File: src/rtl/bpsk_modulator_writer.sv
// BPSK modulator writer: maps a captured LDPC codeword to +/-Amplitude symbols and streams them two per cycle into the modulation RAM.
// Optional macro AWGN_NOISE_EN adds LFSR-based pseudo-noise with saturation to each symbol.
module bpsk_modulator_writer #(
    parameter int unsigned CodeLen      = 256,
    parameter int unsigned CodeLen_bits = 8,
    parameter logic [14:0] Amplitude    = 15'd1024,
    parameter int unsigned NoiseShift   = 4,
    parameter logic [31:0] NoiseSeed    = 32'hACE1_2468
) (
    input  logic                    clk,
    input  logic                    rst,
    input  logic                    codeword_valid,
    input  logic [CodeLen-1:0]      codeword,
    output logic                    codeword_ready,
    output logic                    write_enable_a,
    output logic                    write_enable_b,
    output logic [CodeLen_bits:0]   modulation_i,
    output logic [14:0]             modulation_sequence_after_a,
    output logic [14:0]             modulation_sequence_after_b,
    output logic                    modulation_write_down,
    input  logic                    modulation_release
);

    localparam int unsigned IW = CodeLen_bits + 1;
    localparam int unsigned SW = 15;
    localparam logic [IW-1:0] LastIdx = IW'(CodeLen);
    localparam logic [IW-1:0] PairStep = IW'(2);
    localparam logic [SW-1:0] SymPos = Amplitude;
    localparam logic [SW-1:0] SymNeg = SW'(~Amplitude + 15'd1);

    // Elaboration-time parameter sanity
    if (CodeLen % 2 != 0) begin : g_odd_len
        $error("CodeLen must be even");
    end
    if (NoiseSeed == 32'd0) begin : g_zero_seed
        $error("NoiseSeed must be non-zero");
    end
    if (NoiseShift > 15) begin : g_bad_shift
        $error("NoiseShift must be at most 15");
    end

    typedef enum logic [1:0] {IDLE, WRITE, DONE} state_t;

    state_t              state_q, state_d;
    logic [CodeLen-1:0]  shreg_q, shreg_d;
    logic                we_d;
    logic [IW-1:0]       idx_d;
    logic [SW-1:0]       sym_a_d, sym_b_d;
    logic                wd_d;
    logic [1:0]          src_bits;
    logic [SW-1:0]       sym_a_next, sym_b_next;

    assign codeword_ready = (state_q == IDLE);

    // Bits for the next pair: straight from the input on capture, else from the shift register
    assign src_bits = (state_q == IDLE) ? codeword[1:0] : shreg_q[1:0];

`ifdef AWGN_NOISE_EN
    logic [31:0] lfsr_q;
    logic [15:0] noise_a, noise_b;

    // Fibonacci LFSR x^32+x^22+x^2+x+1, advances only on cycles that register a pair
    always_ff @(posedge clk or negedge rst) begin
        if (!rst) begin
            lfsr_q <= NoiseSeed;
        end else if (we_d) begin
            lfsr_q <= {lfsr_q[30:0], lfsr_q[31] ^ lfsr_q[21] ^ lfsr_q[1] ^ lfsr_q[0]};
        end
    end

    assign noise_a = 16'($signed(lfsr_q[15:0]) >>> NoiseShift);
    assign noise_b = 16'($signed(lfsr_q[31:16]) >>> NoiseShift);

    function automatic logic [SW-1:0] map_sym(input logic b, input logic [15:0] noise);
        logic signed [16:0] base;
        logic signed [16:0] sum;
        base = $signed({2'b00, Amplitude});
        if (b) begin
            base = -base;
        end
        sum = base + $signed({noise[15], noise});
        if (sum > 17'sd16383) begin
            return 15'h3FFF;
        end else if (sum < -17'sd16384) begin
            return 15'h4000;
        end else begin
            return sum[14:0];
        end
    endfunction

    assign sym_a_next = map_sym(src_bits[0], noise_a);
    assign sym_b_next = map_sym(src_bits[1], noise_b);
`else
    function automatic logic [SW-1:0] map_sym(input logic b);
        return b ? SymNeg : SymPos;
    endfunction

    assign sym_a_next = map_sym(src_bits[0]);
    assign sym_b_next = map_sym(src_bits[1]);
`endif

    // State register
    always_ff @(posedge clk or negedge rst) begin
        if (!rst) begin
            state_q <= IDLE;
        end else begin
            state_q <= state_d;
        end
    end

    // Next state and next registered outputs
    always_comb begin
        state_d = state_q;
        shreg_d = shreg_q;
        we_d    = 1'b0;
        idx_d   = modulation_i;
        sym_a_d = modulation_sequence_after_a;
        sym_b_d = modulation_sequence_after_b;
        wd_d    = modulation_write_down;

        unique case (state_q)
            IDLE: begin
                if (codeword_valid) begin
                    state_d = WRITE;
                    shreg_d = codeword >> 2;
                    we_d    = 1'b1;
                    idx_d   = PairStep;
                    sym_a_d = sym_a_next;
                    sym_b_d = sym_b_next;
                end
            end
            WRITE: begin
                if (modulation_i == LastIdx) begin
                    state_d = DONE;
                    wd_d    = 1'b1;
                end else begin
                    shreg_d = shreg_q >> 2;
                    we_d    = 1'b1;
                    idx_d   = modulation_i + PairStep;
                    sym_a_d = sym_a_next;
                    sym_b_d = sym_b_next;
                end
            end
            DONE: begin
                if (modulation_release) begin
                    state_d = IDLE;
                    wd_d    = 1'b0;
                    idx_d   = '0;
                end
            end
            default: begin
                state_d = IDLE;
            end
        endcase
    end

    // Registered datapath and RAM-side outputs
    always_ff @(posedge clk or negedge rst) begin
        if (!rst) begin
            shreg_q                     <= '0;
            write_enable_a              <= 1'b0;
            write_enable_b              <= 1'b0;
            modulation_i                <= '0;
            modulation_sequence_after_a <= '0;
            modulation_sequence_after_b <= '0;
            modulation_write_down       <= 1'b0;
        end else begin
            shreg_q                     <= shreg_d;
            write_enable_a              <= we_d;
            write_enable_b              <= we_d;
            modulation_i                <= idx_d;
            modulation_sequence_after_a <= sym_a_d;
            modulation_sequence_after_b <= sym_b_d;
            modulation_write_down       <= wd_d;
        end
    end

endmodule

File: config.mk
export PLATFORM = ihp-sg13g2
export DESIGN_NAME = bpsk_modulator_writer
export DESIGN_NICKNAME = d
export VERILOG_FILES = /design/src/rtl/bpsk_modulator_writer.sv
export SDC_FILE = /design/constraint.sdc
export NUM_CORES = 1
export LEC_CHECK = 0
export BUFFER_PORTS_ARGS = -buffer_cell sg13g2_buf_2
export CAP_MARGIN = 40
export CORE_MARGIN = 17
export CORE_UTILIZATION = 45
export CTS_CLUSTER_SIZE = 7
export DETAILED_ROUTE_END_ITERATION = 16
export MAX_ROUTING_LAYER = Metal4
export PLACE_DENSITY_LB_ADDON = 0.25
export RECOVER_POWER = 100
export SYNTH_ARGS = -nofsm -noshare
export SYNTH_HDL_FRONTEND = slang
export SYNTH_SLANG_ARGS = --single-unit
File: constraint.sdc
create_clock -name clk -period 3.2 [get_ports clk]
set_clock_uncertainty 0.2 [all_clocks]
set_input_delay 0.64 -clock clk [delete_from_list [all_inputs] [get_ports clk]]
set_output_delay 0.64 -clock clk [all_outputs]
set_load 0.005 [all_outputs]
==> results_dict.tcl, run 1 <==
set metrics [dict create \
    status "finished, final reports clean" \
    initial_utilization_pct 45.9 \
    overflow 0 \
    timing.critical_path.slowest_cell_delay_ps 490 \
    cp_num_buf_inv 5 \
    post_synth_inst_count 935 \
    path_max_fanout 8 \
    postCtsSetupRepairBufs 0 \
    timing_max_transition_violations_final 0 \
    synth_cell_area_mm2 0.0248 \
    pin_count_of_the_biggest_net_entering_global_routing 9 \
    sequential_cell_area_mm2 0.0132 \
    critical_path.top_delay_family "buffers and inverters" \
    vias_in_the_first_global_route 9377 \
    design.die.area_mm2 0.0722 \
    postCtsHoldBufs 0 \
    tritoncts_clock_tree "done" \
    ir_drop_mv 4.22 \
    drt_first_pass_iters 4 \
    vias 8035 \
    coreArea_mm2 0.0540 \
    die-height_um 269 \
    cell_area_power_density_mw_per_mm2 479 \
    critical_path.endpoint_type "flop" \
    postLayoutCellArea_mm2 0.0287 \
    clock_sink_count 269 \
    root_driver "buf_8" \
    p_sw_mw 2.59 \
    synth_top_area_share_pct 53.1 \
    final_total_negative_setup_slack_ps 0 \
    pwr-share-seq_pct 53.3 \
    postLayoutCoreUtil_pct 53.1 \
    slew-limit-headroom_pct 75.8 \
    detail_route.wirelength_um 44100 \
    yosysTopAreaCell "dfrbpq_1" \
    n_antenna_cell 0 \
    power.share.clock_pct 22.0 \
    timing.critical_path.cells "buf_1 > inv_1 > nor4_1 > nor2_1 > buf_1 > buf_1 > buf_1 > mux2_1" \
    netSwitchingFraction_pct 18.9 \
    final-setup-viol-count 0 \
    fin_crit_sh_pct 73.0 \
    timing.hold.worst.class "reg -> reg" \
    fill_cells 2808 \
    layout_setup_ws_ps 865 \
    detail_route.vias_per_cell 6.05 \
    grt_antenna_before_repair 0 \
    synth_sequential_area_ratio_pct 53.1 \
    max-clock-path-buffers 3 \
    max_cap_check_violation_count 0 \
    total_clock_buffers_created_by_cts 48 \
    nets 1589 \
    fraction_of_final_layout_cells_sized_beyond_drive_strength_1_pct 23.3 \
    leakage_power_nw 1810 \
    yosys_most_used_dff "dfrbpq_1" \
    criticalPathCategory "reg -> reg" \
    cts_resized 0 \
    slowest_stage "nor2_1" \
    critical_path_arrival_ps 2320 \
    worstMarginPinSlew_ps 607 \
    worstSkewPairLatency_ps 310 \
    ys_warn_count 1 \
    detailed_place_hpwl_um 35100 \
    tapCellCount 0 \
    pins_over_their_fanout_limit 0 \
    gpl.final_weighted_congestion 0.685 \
    routed_wire_length_per_instance_um 33.2 \
    intPower_mw 11.1 \
    critical_path.most_common_cell "buf_1" \
    design.portCount 303 \
    achievable-frequency_mhz 428 \
    synth-seq-cells 269 \
    path_clk_slew_ps 20 \
    post_synth_num_cell_types 26 \
    multi_input_area_mm2 0.00978 \
    netlist_top_cells_count "509 x mux2_1, 269 x dfrbpq_1, 35 x buf_1" \
    design_power_total_mw 13.7 \
    placement.io_buffers 281 \
    syn2layout_area_growth_pct 15.6 \
    cts_htree_levels 3 \
    dieWidth_um 269 \
    setup_repair_after_global_routing_missed_its_margin "no" \
    drc 0 \
    remaining_number_of_nets_flagged_by_the_antenna_check_after_routing 0 \
    all_layer_gr_usage_pct 10.9 \
    cp.required_ps 3180 \
    place_worst_setup_slack_ps 841 \
    synth_most_common_cell "mux2_1" \
    number_of_cell_rows 61 \
    report.final.hold_viol_count 0 \
    synth_top_cells_by_area "dfrbpq_1 53%, mux2_1 37%, buf_16 4.9%" \
    critPathLaunchType "flop" \
    power.combinational.fraction_pct 24.7 \
    placement.cell_area_mm2 0.0267 \
    dr.first_iter.drc_count 306 \
    synth_area_per_cell_um2 26.5 \
    period_needed_ps 2340 \
    grt_first_pass_wirelength_um 66400 \
]
-- layout by cell type (no fill, tap or decap), types with 3 or more instances in the layout --
cell type | synthesis | routed
a21oi_1 | 5 | 5
buf_1 | 35 | 159
buf_16 | 27 | 40
buf_2 | 28 | 259
buf_8 | 2 | 9
dfrbpq_1 | 269 | 269
inv_1 | 3 | 3
mux2_1 | 509 | 509
nand2_1 | 6 | 6
nand2b_1 | 3 | 3
nand3_1 | 7 | 7
nand4_1 | 3 | 3
nor2_1 | 5 | 6
nor2b_1 | 3 | 3
o21ai_1 | 15 | 15
or2_1 | 3 | 3
tielo | 1 | 21
-- routing by layer --
metal | vias to the layer above | GRT usage, % | routed length [um]
Metal1 | 4356 | - | -
Metal3 | 24 | 13.8 | 21500
Metal2 | 3655 | 17.9 | 22400
Metal5 | - | - | 0
Metal4 | 0 | 0.0534 | 182
-- power by group through the flow --
stage                     Combinational [mW]  Clock, mW  Sequential (mW)
after global routing                    3.70       3.18             7.46
after CTS                               3.45       3.05             7.34
final                                   3.39       3.01             7.32
after global placement                  3.39          0             7.36
after detailed placement                3.45          0             7.35
after floorplan                         3.13          0             7.15
-- cell families after synthesis --
group	count (synthesis)	share of synthesized area, %
mux	509	37.2
flops	269	53.1
buf+inv	97	7.36
simple gates	36	1.36
compound gates	23	0.878
other cells	1	0.0293
-- state kept, by name, indices dropped and copies added, names as in the netlist --
name / count
write_enable_b: 1
modulation_write_down: 1
modulation_i: 8
modulation_sequence_after_a: 1
state_q: 2
modulation_sequence_after_b: 2
shreg_q: 254
-- final timing paths --
kind	to	slack (ps)	startpoint	cells past startpoint
max reg2reg	shreg_q[38]	860	state_q[0]	8
min reg2reg	shreg_q[253]	110	shreg_q[253]	2
min	shreg_q[253]	110	shreg_q[253]	2
max	shreg_q[38]	860	state_q[0]	8
max in group asynchronous	shreg_q[80]	1240	rst	5
min in group asynchronous	shreg_q[140]	680	rst	2
-- per-stage QoR --
stage,instances,hold slack [ps]
floorplan,955,80.7
global placement,1279,89.1
detailed placement,1279,102
CTS,1329,110
global route,1329,121
finish,1329,109
-- area by class of cell --
| cell class | instances | share of cell area, % |
|---|---|---|
| Clock buffer | 49 | 7.07 |
| Clock inverter | 1 | 0.0380 |
| Inverter | 3 | 0.0570 |
| Multi-Input combinational cell | 568 | 34.1 |
| Sequential cell | 269 | 46.0 |
| Tie cell | 21 | 0.532 |
| Timing Repair Buffer | 418 | 12.2 |
-- worst min-delay path, cell delays in order (launching register included) --
cell,delay [ps]
dfrbpq_1,190
o21ai_1,50
o21ai_1,40
No activity file was read; power rests on OpenSTA's default activity.
==> run 2, diff against run 1 <==
==> constraint.sdc (replaced) <==
create_clock -name clk -period 2.24 [get_ports clk]
set_clock_uncertainty 0.2 [all_clocks]
set_input_delay 0.448 -clock clk [delete_from_list [all_inputs] [get_ports clk]]
set_output_delay 0.448 -clock clk [all_outputs]
set_load 0.005 [all_outputs]
==> run 2 against run 1 <==
Net effect:
- core utilization is 0.33 points higher
- power is 43% higher
- setup slack worse by 530 ps
- non-clock buffer count is 16 higher
- critical path depth stayed put
- critical path type unchanged
- register-to-register slack worse by 530 ps
- final area is 0.62% higher
- worst hold slack better by 4.3 ps
- sequential share of layout area is 0.28 points lower
- largest power group unchanged
- count of clock-buffer cells in the layout stayed put
==> results_dict.tcl, run 2 (synthesized netlist as in run 1, its figures left out) <==
set metrics [dict create \
    remaining_number_of_nets_flagged_by_the_antenna_check_after_routing 0 \
    path_clk_slew_ps 20 \
    critical_path.most_common_cell "buf_1" \
    detailroute.wirelength.metal4_um 198 \
    status "finished, final reports clean" \
    ir_drop_mv 6.88 \
    critical_path_arrival_ps 1880 \
    detail_route.vias_per_cell 5.97 \
    worstMarginPinSlew_ps 334 \
    registers.top_by_ff_count "shreg_q" \
    final_total_negative_setup_slack_ps 0 \
    timing.critical_path.slowest_cell_delay_ps 240 \
    cp-startpoint "state_q[0]" \
    slowest_stage "nor4_2" \
    slew-limit-headroom_pct 86.7 \
    largest_register_ffs 254 \
    fraction_of_final_layout_cells_sized_beyond_drive_strength_1_pct 23.5 \
    total_clock_buffers_created_by_cts 48 \
    nets 1605 \
    max_cap_check_violation_count 0 \
    achievable-frequency_mhz 526 \
    number_of_cell_rows 61 \
    vias_in_the_first_global_route 9543 \
    syn2layout_area_growth_pct 16.3 \
    route.metal3.wl_um 21300 \
    setup_repair_after_global_routing_missed_its_margin "no" \
    cp.required_ps 2220 \
    dr.first_iter.drc_count 300 \
    grt_first_pass_wirelength_um 66900 \
    stdcell_count 1345 \
    worstSkewPairLatency_ps 300 \
    largestRegisters "shreg_q: 254 flops, modulation_i: 8 flops" \
    wl_metal2_um 22800 \
    worst_hold_startpoint "shreg_q[197]" \
    place_inst 1295 \
    drc 0 \
    pins_over_their_fanout_limit 0 \
    final-setup-viol-count 0 \
    cts_resized 0 \
    power.combinational.fraction_pct 25.0 \
    coreArea_mm2 0.0540 \
    clock_sink_count 269 \
    timing.critical_path.cells "buf_1 > inv_1 > nor4_2 > nor2_1 > buf_1 > buf_2 > buf_1 > mux2_1" \
    vias 8034 \
    all_layer_gr_usage_pct 10.9 \
    detailed_place_hpwl_um 35300 \
    report.final.hold_viol_count 0 \
    max-clock-path-buffers 3 \
    criticalPathCategory "reg -> reg" \
    gpl.final_weighted_congestion 0.684 \
    leading_cell_types_in_the_layout_fill_and_taps_excluded "509 x mux2_1, 269 x dfrbpq_1, 261 x buf_2" \
    grt_antenna_before_repair 0 \
    drt_first_pass_iters 4 \
    pin_count_of_the_biggest_net_entering_global_routing 9 \
    design.die.area_mm2 0.0722 \
    n_antenna_cell 0 \
    p_sw_mw 3.74 \
    placement.io_buffers 281 \
    critical_path.endpoint_type "flop" \
    layout_commonest_cell "mux2_1" \
    power.share.clock_pct 21.9 \
    critPathLaunchType "flop" \
    root_driver "buf_8" \
    overflow 0 \
    intPower_mw 15.9 \
    design.portCount 303 \
    fin_crit_sh_pct 84.9 \
    initial_utilization_pct 45.9 \
    postCtsHoldBufs 0 \
    detail_route.wirelength_um 44300 \
    period_needed_ps 1900 \
    timing_max_transition_violations_final 0 \
    cp_num_buf_inv 5 \
    pwr-share-seq_pct 53.1 \
    dieWidth_um 269 \
    tritoncts_clock_tree "done" \
    path_max_fanout 8 \
    critical_path.top_delay_family "buffers and inverters" \
    die-height_um 269 \
    tapCellCount 0 \
    hold_slack_ps 114 \
    cell_area_power_density_mw_per_mm2 682 \
    cts_htree_levels 3 \
    routed_wire_length_per_instance_um 33.0 \
    leakage_power_nw 1810 \
    timing.hold.worst.class "reg -> reg" \
    postCtsSetupRepairBufs 0 \
    regToRegStartpoint "state_q[0]" \
    netSwitchingFraction_pct 19.0 \
]
==> run 2: cell types whose count changed in the layout (fill, tap and decap cells not counted), sizes merged <==
| cell | change |
|---|---|
| buf | +16 |
==> run 2: cell type report <==
cell class              count  area [um^2]
fillers                  2783        25200
repair buffers            434         3670
tie cells                  21          152
inverters                   3         16.3
multi-input cells         568         9790
clock buffers              49         2030
flip-flops and latches    269        13200
clock inverters             1         10.9
==> run 2: metrics by stage <==
step | power, mW | utilization (%) | cell area [um^2] | worst slack, ps
2_1_floorplan | 14.7 | - | 24900 | 793
3_3_place_gp | 15.4 | 49.9 | 27000 | 483
3_5_place_dp | 15.5 | 49.9 | 27000 | 459
4_1_cts | 19.9 | 53.7 | 29000 | 454
5_1_grt | 20.6 | 53.4 | 28800 | 193
6_report | 19.7 | 53.4 | 28800 | 337
==> run 2: power by group through the flow <==
stage | Combinational (mW) | Clock (mW) | Sequential, mW
after CTS | 5.02 | 4.37 | 10.5
after floorplan | 4.46 | 0 | 10.2
after detailed placement | 4.99 | 0 | 10.5
final | 4.91 | 4.31 | 10.5
after global routing | 5.35 | 4.56 | 10.7
after global placement | 4.91 | 0 | 10.5
==> run 2: worst reg2reg max path, stage delays in order, from the launching register on <==
cell and delay (ps):
dfrbpq_1 210, buf_1 140, inv_1 100, nor4_2 240, nor2_1 130, buf_1 200, buf_2 180, buf_1 210
mux2_1 180
==> run 2: path summary, 6_finish.rpt <==
kind / end / slack [ps] / depth (start not counted)
worst max register to register: shreg_q[84] / 340 / 8
worst min register to register: shreg_q[197] / 110 / 1
min in group asynchronous: shreg_q[130] / 430 / 2
worst min-delay path: shreg_q[197] / 110 / 1
max in group asynchronous: shreg_q[4] / 660 / 4
worst max-delay path: shreg_q[84] / 340 / 8
==> run 2: routing by layer <==
metal | share of wire (%) | GRT usage (%) | vias up
Metal1 | - | - | 4383
Metal2 | 51 | 18.2 | 3622
Metal3 | 48 | 13.7 | 29
Metal4 | 0.45 | 0 | 0
Metal5 | 0 | - | -
==> run 3, diff against run 2 <==
==> constraint.sdc (replaced) <==
create_clock -name clk -period 1.85 [get_ports clk]
set_clock_uncertainty 0.2 [all_clocks]
set_input_delay 0.37 -clock clk [delete_from_list [all_inputs] [get_ports clk]]
set_output_delay 0.37 -clock clk [all_outputs]
set_load 0.005 [all_outputs]
==> run 3 against run 2 <==
Net effect:
- non-clock buffer count up 9
- sequential share of layout area down 0.32 points
- clock power up 21%
- routed wire length up 1.7%
- highest routed layer unchanged
- die area unchanged
- combinational power up 23%
- via count up 0.82%
- final cell count up 0.67%
- largest power group unchanged
- critical path depth up 1
- flip-flop and latch count unchanged
- first-iteration DRC count up 8.3%
- final area up 0.70%
- largest cell class unchanged
==> results_dict.tcl, run 3 (synthesized netlist as in run 1, its figures left out) <==
set metrics [dict create \
    tritoncts_clock_tree "done" \
    max-clock-path-buffers 3 \
    achievable-frequency_mhz 578 \
    period_needed_ps 1730 \
    slew-limit-headroom_pct 84.1 \
    status "finished, final reports clean" \
    drc 0 \
    worst_r2r_path_depth 9 \
    regToRegStartpoint "modulation_i[2]" \
    overflow 0 \
    dr.first_iter.drc_count 325 \
    design.portCount 303 \
    total_clock_buffers_created_by_cts 48 \
    route.metal3.wl_um 21700 \
    pins_over_their_fanout_limit 0 \
    fraction_of_final_layout_cells_sized_beyond_drive_strength_1_pct 24.7 \
    placement.io_buffers 281 \
    final_total_negative_setup_slack_ps 0 \
    report.final.hold_viol_count 0 \
    gpl.final_weighted_congestion 0.680 \
    cts_htree_levels 3 \
    critical_path.endpoint_type "flop" \
    syn2layout_area_growth_pct 17.1 \
    design.die.area_mm2 0.0722 \
    criticalPathCategory "reg -> reg" \
    remaining_number_of_nets_flagged_by_the_antenna_check_after_routing 0 \
    n_antenna_cell 0 \
    routed_wire_length_per_instance_um 33.3 \
    vias 8100 \
    critical_path.reg2reg.endpoint "shreg_q[240]" \
    largestRegisters "shreg_q: 254 flops, modulation_i: 8 flops" \
    wl_metal2_um 23200 \
    critical_path.top_delay_family "simple AND/OR/NAND/NOR gates" \
    worst_hold_path.endpoint "state_q[1]" \
    drt_first_pass_iters 4 \
    clock_sink_count 269 \
    hold_path_depth 2 \
    largest_register_ffs 254 \
    cp_num_buf_inv 5 \
    setup_repair_after_global_routing_missed_its_margin "no" \
    critical_path.most_common_cell "buf_8" \
    cp.required_ps 1830 \
    grt_antenna_before_repair 0 \
    die-height_um 269 \
    detailroute.wirelength.metal4_um 162 \
    worst_hold_startpoint "modulation_release" \
    path_max_fanout 8 \
    detailed_place_hpwl_um 35900 \
    worstSkewPairLatency_ps 300 \
    layout_commonest_cell "mux2_1" \
    slowest_stage "or4_1" \
    path_clk_slew_ps 20 \
    pin_count_of_the_biggest_net_entering_global_routing 9 \
    coreArea_mm2 0.0540 \
    root_driver "buf_8" \
    leakage_power_nw 1790 \
    cell_area_power_density_mw_per_mm2 823 \
    critPathLaunchType "flop" \
    layout_setup_ws_ps 121 \
    worstMarginPinSlew_ps 400 \
    leading_cell_types_in_the_layout_fill_and_taps_excluded "509 x mux2_1, 272 x buf_2, 269 x dfrbpq_1" \
    max_cap_check_violation_count 0 \
    final-setup-viol-count 0 \
    vias_in_the_first_global_route 9513 \
    rrSetupSlack_ps 120 \
    detail_route.wirelength_um 45100 \
    initial_utilization_pct 45.9 \
    dieWidth_um 269 \
    all_layer_gr_usage_pct 11.1 \
    place_worst_setup_slack_ps -13.7 \
    tapCellCount 0 \
    critical_path_arrival_ps 1710 \
    timing.hold.worst.class "in -> reg" \
    fin_crit_sh_pct 93.5 \
    nets 1614 \
    ir_drop_mv 6.78 \
    timing_max_transition_violations_final 0 \
    detail_route.vias_per_cell 5.98 \
    timing.critical_path.cells "or4_1 > nor4_2 > nor2_2 > buf_8 > buf_8 > buf_8 > buf_2 > buf_1 > mux2_1" \
    grt_first_pass_wirelength_um 68200 \
    number_of_cell_rows 61 \
    registers.top_by_ff_count "shreg_q" \
    timing.critical_path.slowest_cell_delay_ps 260 \
]
## run 3: worst max-delay path by stage
stage                    startpoint  cells past startpoint           end
CTS                      state_q[0]                      9  shreg_q[219]
floorplan           modulation_i[1]                      8    shreg_q[0]
global placement     codeword_valid                      6  shreg_q[244]
finish              modulation_i[2]                      9  shreg_q[240]
detailed placement  modulation_i[2]                      9  shreg_q[240]
global route             state_q[0]                      9  shreg_q[220]
## run 3: power breakdown
| group | switching (mW) | internal [mW] |
|---|---|---|
| clock | 1.72 | 3.49 |
| sequential | 0.917 | 11.7 |
| combinational | 1.90 | 4.15 |
| total | 4.54 | 19.4 |
## run 3: what timing repair did
action | CTS | global route
hold buffers | 0 | 0
setup endpoints to repair | 2 | 12
resized for setup | 0 | 3
pin swaps | 1 | 0
endpoints found under the hold margin | 0 | 0
setup buffers | 1 | 0
## run 3: final cells by class
type	count	area [um^2]
Tie cell	21	152
Clock buffer	49	2030
Inverter	3	16.3
Sequential cell	269	13200
Multi-Input combinational cell	568	9790
Clock inverter	1	10.9
Fill cell	2842	25000
Timing Repair Buffer	443	3870
## run 3: stage by stage
| step | std cells | hold WS, ps | power (mW) | util (%) | area [um^2] |
|---|---|---|---|---|---|
| after floorplan | 955 | 80.7 | 17.8 | - | 24900 |
| after global placement | 1298 | 95.7 | 18.8 | 50.4 | 27200 |
| after detailed placement | 1303 | 109 | 18.9 | 50.5 | 27300 |
| after CTS | 1354 | 15.7 | 24.2 | 54.3 | 29300 |
| after global routing | 1354 | 27.9 | 25.0 | 53.8 | 29000 |
| final | 1354 | 51.4 | 23.9 | 53.8 | 29000 |
## run 3: metal layers
layer	part of all wire (%)	track usage, %
Metal2	51	18.5
Metal3	48	14.1
Metal4	0.36	0
Metal5	0	-
